`config.mk`:
```
export PLATFORM = asap7
export DESIGN_NAME = countdown_timer
export DESIGN_NICKNAME = d
export VERILOG_FILES = /design/src/rtl/countdown_timer_pkg.sv /design/src/rtl/countdown_prescaler.sv /design/src/rtl/countdown_timer.sv
export SDC_FILE = /design/constraint.sdc
export NUM_CORES = 1
export LEC_CHECK = 0
export ABC_AREA = 1
export BUFFER_PORTS_ARGS = -buffer_cell BUFx2_ASAP7_75t_R
export CORE_ASPECT_RATIO = 1.25
export CORE_MARGIN = 2
export CORE_UTILIZATION = 30
export CORNER = BC
export DETAILED_ROUTE_END_ITERATION = 12
export GPL_ROUTABILITY_DRIVEN = 0
export HOLD_SLACK_MARGIN = 12.0
export PLACE_DENSITY = 0.5
export SETUP_SLACK_MARGIN = 10.0
export SYNTH_ARGS = -nofsm -noshare
export SYNTH_HDL_FRONTEND = slang
export SYNTH_HIERARCHICAL = 1
export SYNTH_MINIMUM_KEEP_SIZE = 0
export SYNTH_SLANG_ARGS = --single-unit
```
`constraint.sdc`:
```
# times in ps, capacitances in fF
create_clock -name clk -period 375 [get_ports clk]
set_input_delay 37.5 -clock clk [delete_from_list [all_inputs] [get_ports clk]]
set_output_delay 37.5 -clock clk [all_outputs]
set_load 2 [all_outputs]
```
`src/rtl/countdown_timer_pkg.sv`:
```
// Shared types and sizing helper for the loadable countdown timer.
// State encoding and prescaler width derivation live here so both modules agree.
package countdown_timer_pkg;

    typedef enum logic [1:0] {
        IDLE = 2'd0,
        RUN  = 2'd1,
        DONE = 2'd2
    } state_t;

    // A prescaler of 1 still needs a 1-bit register to keep the port legal.
    function automatic int prescaler_width(input int prescale);
        return (prescale > 1) ? $clog2(prescale) : 1;
    endfunction

endpackage

```
`src/rtl/countdown_prescaler.sv`:
```
// Prescaler: emits a combinational tick every PRESCALE enabled cycles; zero latency.
// Holds while enable is low; clear forces the phase back to zero on the next edge.
module countdown_prescaler
    import countdown_timer_pkg::*;
#(
    parameter int PRESCALE = 1
) (
    input  logic clk,
    input  logic rst,
    input  logic enable,
    input  logic clear,
    output logic tick
);

    localparam int PW = prescaler_width(PRESCALE);

    logic [PW-1:0] cnt;

    assign tick = enable && (cnt == PW'(PRESCALE - 1));

    always_ff @(posedge clk or posedge rst) begin
        if (rst) begin
            cnt <= '0;
        end else if (clear) begin
            cnt <= '0;
        end else if (enable) begin
            cnt <= tick ? '0 : cnt + PW'(1);
        end
    end

endmodule

```
`src/rtl/countdown_timer.sv`:
```
// Loadable down-counter: one decrement per prescaled tick, one-cycle done_pulse at zero.
// load_ready only in IDLE (loads elsewhere dropped); COUNTDOWN_TIMER_AUTORELOAD_EN makes it periodic.
module countdown_timer
    import countdown_timer_pkg::*;
#(
    parameter int WIDTH    = 8,
    parameter int PRESCALE = 1
) (
    input  logic             clk,
    input  logic             rst,
    input  logic             load_valid,
    output logic             load_ready,
    input  logic [WIDTH-1:0] load_value,
    input  logic             pause,
    input  logic             abort,
    output logic [WIDTH-1:0] current_count,
    output logic             busy,
    output logic             done_pulse
);

    state_t state, state_nxt;
    logic   tick;
    logic   presc_en;
    logic   presc_clr;
    logic   load_acc;
    logic   reload_go;

    assign load_acc  = load_valid && (state == IDLE);
    assign presc_en  = (state == RUN) && !pause;
    // Holding the prescaler cleared outside RUN gives every run a fresh phase.
    assign presc_clr = abort || (state != RUN);

    countdown_prescaler #(
        .PRESCALE (PRESCALE)
    ) u_prescaler (
        .clk    (clk),
        .rst    (rst),
        .enable (presc_en),
        .clear  (presc_clr),
        .tick   (tick)
    );

`ifdef COUNTDOWN_TIMER_AUTORELOAD_EN
    logic [WIDTH-1:0] reload_q;

    always_ff @(posedge clk or posedge rst) begin
        if (rst) begin
            reload_q <= '0;
        end else if (load_acc && !abort) begin
            reload_q <= load_value;
        end
    end

    assign reload_go = (state == DONE) && (reload_q != '0);
`else
    assign reload_go = 1'b0;
`endif

    always_ff @(posedge clk or posedge rst) begin
        if (rst) begin
            state <= IDLE;
        end else begin
            state <= state_nxt;
        end
    end

    always_comb begin
        state_nxt = state;
        unique case (state)
            IDLE: if (load_valid) state_nxt = (load_value != '0) ? RUN : DONE;
            RUN:  if (tick && (current_count == WIDTH'(1))) state_nxt = DONE;
            DONE: state_nxt = reload_go ? RUN : IDLE;
            default: state_nxt = IDLE;
        endcase
        if (abort) state_nxt = IDLE;
    end

    always_comb begin
        load_ready = (state == IDLE);
        busy       = (state == RUN);
        done_pulse = (state == DONE);
    end

    always_ff @(posedge clk or posedge rst) begin
        if (rst) begin
            current_count <= '0;
        end else if (abort) begin
            current_count <= '0;
        end else if (load_acc) begin
            current_count <= load_value;
        end else if (tick && (current_count != '0)) begin
            current_count <= current_count - WIDTH'(1);
        end else if (reload_go) begin
`ifdef COUNTDOWN_TIMER_AUTORELOAD_EN
            current_count <= reload_q;
`else
            current_count <= '0;
`endif
        end
    end

endmodule

```
==> results.yml, run 1 <==
outcome:
  status: "completed"
finish:
  post_route_cells_drive_above_1_share_pct: 33.6
  diodes: 0
  stdcell_area_um2: 17.8
  area_growth_pct: 27.7
  final_cells: 203
  fin_nets: 163
timing:
  min_period_ps: 214
  hold_viol_final: 0
  skew_ps: 1.82
  worst_pin_slew_ps: 79.5
  grt_setup_unrepaired: "false"
  finalSetupViolCount: 0
  setup_tns_ps: 0
  fmaxAchievable_mhz: 4680
  period_share_pct: 57.0
  drv_slew: 0
  maxSlewHeadroom_pct: 75.2
clocking:
  cts_buffer_depth: 2
  h-tree-depth: 1
  cts_buffers: 3
  hold_buffers: 1
  clock_sinks: 11
  cts_tree: "done"
  cts-resized-gates: 0
  worstSkewPairLatency_ps: 30
  cts-root-buf: "BUFx2"
  cts_setup_buffers: 0
  path_clk_slew_ps: 17
placed_design:
  place_area_um2: 17.5
  dpl.cell_count: 198
  dp_hpwl_um: 262
  io_buffers: 23
floorplan:
  io_pins: 24
  core_area_um2: 44.1
  initial_core_util_pct: 31.7
  die_area_um2: 117
  die_h_um: 11.6
  fp-row-count: 27
  fp.dieW_um: 10.1
global_route:
  grt.total_usage_pct: 3.32
  grt_pass1_vias: 1053
  grt_pass1_wl_um: 494
  grt_start_max_net_pins: 11
  grt.overflow.total: 0
critical_path:
  cp-end-kind: "flop"
  critical_path_class: "flop to flop"
  critPathArrivalTime_ps: 229
  path_max_fanout: 8
  crit_required_ps: 391
  crit_path_start_kind: "flop"
synthesis:
  netlist_instances: 113
  ys_seq_area_share_pct: 29.9
  netlist_area_um2: 14.0
  synth_seq_cells: 11
  avgSynthCellArea_um2: 0.124
  ys_warn_count: 33
  synth.distinct_cells: 25
detailed_routing:
  remaining_drc_errors: 0
  drtAntennaViolNets: 0
  drt_iter0_drc: 18
  route.vias.total: 1053
  vias_per_cell: 5.19
  finalWirelength_um: 306
  wire_per_inst_um: 1.51
  first_pass_iters: 2
power:
  finalPower_mw: 0.235
  p_leak_nw: 8.89
  pwr_density_cell_nw_per_um2: 13200
  ir_drop_mv: 1.86
hold_path:
  hp-class: "input port to async pin"
flow_run:
  maxCapViolations: 0
metal layers:
| layer | GRT usage [%] | routed length [um] |
|---|---|---|
| M7 | 0 | 0 |
| M6 | 0 | 0 |
| M5 | 1.54 | 20 |
| M4 | 1.29 | 18 |
| M3 | 7.34 | 162 |
| M2 | 5.86 | 105 |
cells in the mapped netlist:
library cell  number  area (um2)
AND4x1             1       0.102
NOR2x1             5       0.437
INVx4              1      0.0875
NOR3x1             2       0.321
OAI22x1            1       0.146
INVx3              1      0.0729
NOR3x2             1       0.292
XOR2x2             2       0.321
TIEHIx1            2      0.0875
AOI21x1            4       0.467
AO21x1             4       0.350
NOR2x2             2       0.292
NAND2x1           20        1.75
OAI21x1           13        1.52
DFFASRHQNx1       11        4.17
OA21x2             5       0.510
INVx1             16       0.700
AND3x1             6       0.525
INVx2              2       0.117
BUFx6f             1       0.146
AND2x2             4       0.350
NAND3x1            2       0.321
OR4x1              3       0.306
NAND2x2            3       0.437
AND2x4             1       0.146
cells in the final DEF, fill, tap and decap left out, types with 2 or more instances in the layout:
master       instances
NAND3x1              2
BUFx2               28
INVx1               16
AND2x2               4
NOR3x1               2
NOR2x1               5
OR4x1                3
XOR2x2               2
DFFASRHQNx1         11
NAND2x2              3
OAI21x1             13
AND3x1               6
AOI21x1              4
INVx2                2
AO21x1               4
TIEHIx1             11
NOR2x2               2
NAND2x1             20
OA21x2               5
kinds of logic after synthesis:
group	synth area share [%]
and+or+nand+nor	37.8
other	0.626
xor gates and xnor gates	2.30
buffers and inverters	8.04
DFF	29.9
AOI/OAI and AO/OA	21.4
cell type report:
| type | count | area [um2] |
|---|---|---|
| Clock buffer | 4 | 0.292 |
| Fill cell | 262 | 26.3 |
| Inverter | 20 | 0.977 |
| Multi-Input combinational cell | 79 | 8.59 |
| Sequential cell | 11 | 4.17 |
| Tap cell | 54 | 1.57 |
| Tie cell | 11 | 0.481 |
| Timing Repair Buffer | 24 | 1.75 |
state kept, by name, summed over array words and instances, names as in the netlist:
name	flops
current_count	8
state	2
u_prescaler/cnt	1
power breakdown:
group | switching [mW] | internal, mW
clock | 0.0158 | 0.0142
combinational | 0.0846 | 0.0632
sequential | 0.0139 | 0.0429
total | 0.114 | 0.120
worst max-delay path: stages (launching register included):
cell and delay [ps]:
DFFASRHQNx1 56, INVx1 24, AND3x1 28, AND2x4 17, INVx1 6, AOI21x1 16, OAI21x1 31, OAI21x1 19
through the flow:
step	setup slack (ps)	hold WS, ps	utilization, %
after floorplan	178	23.4	-
after global placement	167	36.3	39.6
after detailed placement	164	36.4	39.6
after CTS	159	14.6	40.4
after global routing	153	15.6	40.4
final	161	15.0	40.4
path summary, 6_finish.rpt:
kind / endpoint / depth (start not counted) / startpoint / slack [ps]
min: u_prescaler/cnt / 3 / rst / 15
max reg2reg: current_count[0] / 7 / state[0] / 161
max in group asynchronous: current_count[6] / 3 / rst / 328
min reg2reg: u_prescaler/cnt / 1 / u_prescaler/cnt / 42
max: current_count[0] / 7 / state[0] / 161
min in group clk: current_count[3] / 3 / load_value[3] / 24
Power figures use the tool's default switching activity.
==> inputs of run 2 (changes only) <==
==> constraint.sdc (replaced) <==
# times in ps, capacitances in fF
create_clock -name clk -period 220 [get_ports clk]
set_input_delay 22 -clock clk [delete_from_list [all_inputs] [get_ports clk]]
set_output_delay 22 -clock clk [all_outputs]
set_load 2 [all_outputs]
==> run 2 against run 1 <==
  * Worst hold slack got worse by 1.1 ps
  * Register-to-register slack got worse by 140 ps
  * Sequential share of layout area decreased by 0.51 points
  * Via count increased by 2.9%
  * Largest power group unchanged
  * Highest routed layer unchanged
  * Final area increased by 2.2%
  * Power increased by 73%
  * Critical endpoint unchanged
  * Final cell count increased by 2.5%
  * Wire length increased by 5.6%
  * Global-route usage increased by 0.23 points
  * Clock power increased by 75%
  * Non-clock buffer count increased by 5
==> results.yml, run 2 (synthesis results as in run 1) <==
detailed_routing:
  drtAntennaViolNets: 0
  vias_per_cell: 5.21
  dr_wl_m3_um: 169
  first_pass_iters: 2
  wire_per_inst_um: 1.55
  remaining_drc_errors: 0
  wl_m2_um: 109
  finalWirelength_um: 323
  drt_iter0_drc: 6
  m4WireLength_um: 17
  maxUsedRoutingLayer: "M5"
  route.vias.total: 1084
global_route:
  grt_start_max_net_pins: 11
  grt.total_usage_pct: 3.55
  grt_pass1_vias: 1088
  grt.overflow.total: 0
  grt_pass1_wl_um: 513
hold_path:
  min_from: "load_value[7]"
  hp-class: "input port to flop"
  holdPathStages: 4
finish:
  mostFrequentLayoutCell: "BUFx2"
  final_cell_mix: "BUFx2, NAND2x1, INVx1"
  regArea_um2: 4.17
  fin_nets: 168
  final_cells: 208
  largest_register: "current_count"
  stdcell_area_um2: 18.2
  largest_reg_flops: 8
  fillers: 279
  diodes: 0
  area_growth_pct: 30.5
  multi_input_area_um2: 8.59
  post_route_cells_drive_above_1_share_pct: 35.7
  top_regs: "current_count x8, state x2, u_prescaler/cnt x1"
placed_design:
  dp_hpwl_um: 276
  io_buffers: 23
  place_area_um2: 17.6
  dpl.cell_count: 200
  place_ws_ps: 28.3
critical_path:
  crit_path_start_kind: "flop"
  r2r_cells: 7
  path_max_fanout: 8
  cp-end-kind: "flop"
  critical_path_class: "flop to flop"
  slowest_stage: "DFFASRHQNx1"
  critPathArrivalTime_ps: 212
  crit_required_ps: 236
  cp-startpoint: "state[0]"
  r2r_start: "state[0]"
  crit_chain: "INVx1 -> AND3x1 -> AND2x4 -> INVx1 -> AOI21x1 -> OAI21x1 -> OAI21x1"
  cpPeakStageDelay_ps: 44
clocking:
  h-tree-depth: 1
  cts_tree: "done"
  cts_buffer_depth: 2
  path_clk_slew_ps: 18
  cts-root-buf: "BUFx2"
  worstSkewPairLatency_ps: 31
  cts-resized-gates: 0
  cts_setup_buffers: 0
  clock_sinks: 11
  cts_buffers: 3
timing:
  maxSlewHeadroom_pct: 76.6
  worst_slack_ps: 24.6
  fmaxAchievable_mhz: 5120
  grt_setup_unrepaired: "false"
  worst_pin_slew_ps: 74.8
  hold_viol_final: 0
  setup_tns_ps: 0
  min_period_ps: 195
  drv_slew: 0
  period_share_pct: 88.8
  fin_hold_ws_ps: 13.8
  skew_ps: 2.20
  finalSetupViolCount: 0
power:
  ir_drop_mv: 2.94
  p_leak_nw: 9.17
  pwr_density_cell_nw_per_um2: 22300
flow_run:
  maxCapViolations: 0
floorplan:
  io_pins: 24
  fp-row-count: 27
  die_h_um: 11.6
  fp.dieW_um: 10.1
  initial_core_util_pct: 31.7
  die_area_um2: 117
  core_area_um2: 44.1
outcome:
  status: "completed"
[run 2: cell types whose count changed in the layout (fill, tap and decap cells not counted)]
cell | before | now
BUFx2 | 28 | 31
BUFx3 | 0 | 2
[run 2: critical path, delay by kind of cell, from the launching register on]
family | cells | cell delay (ps)
flops | 1 | 44
buf+inv | 2 | 25
simple gates | 2 | 44
compound gates | 3 | 65
[run 2: final timing paths]
check,to,slack (ps)
max,current_count[0],25
min,current_count[7],14
max reg2reg,current_count[0],25
min reg2reg,u_prescaler/cnt,42
max in group asynchronous,u_prescaler/cnt,185
min in group asynchronous,state[0],18
[run 2: layout make-up]
class / count / area share, %
well taps: 54 / 8.64
multi-input cells: 79 / 47.1
repair buffers: 29 / 11.8
clock buffers: 4 / 1.60
tie cells: 11 / 2.64
inverters: 20 / 5.36
flip-flops and latches: 11 / 22.9
[run 2: report_power, final]
group          switching [mW]  internal (mW)  leakage [nW]  total, mW
Combinational           0.147          0.111          7.84      0.258
Clock                  0.0281         0.0241         0.174     0.0522
Sequential             0.0225         0.0730          1.16     0.0955
[run 2: through the flow]
stage / util, % / power [mW]
floorplan: - / 0.312
global placement: 40.0 / 0.356
finish: 41.3 / 0.406
CTS: 41.3 / 0.412
global route: 41.3 / 0.425
detailed placement: 40.0 / 0.357
[run 2: routing by layer]
layer  global-route usage (%)  up-vias
M6                          0        0
M4                       1.26       22
M3                       7.45       41
M5                       2.20        0
M1                          -      432
M2                       6.35      589
M7                          0        -
[run 2: repair_timing]
action                                 in CTS  in global routing
endpoints found under the hold margin      12                  0
setup endpoints to repair                   0                  0
hold buffers                                4                  0
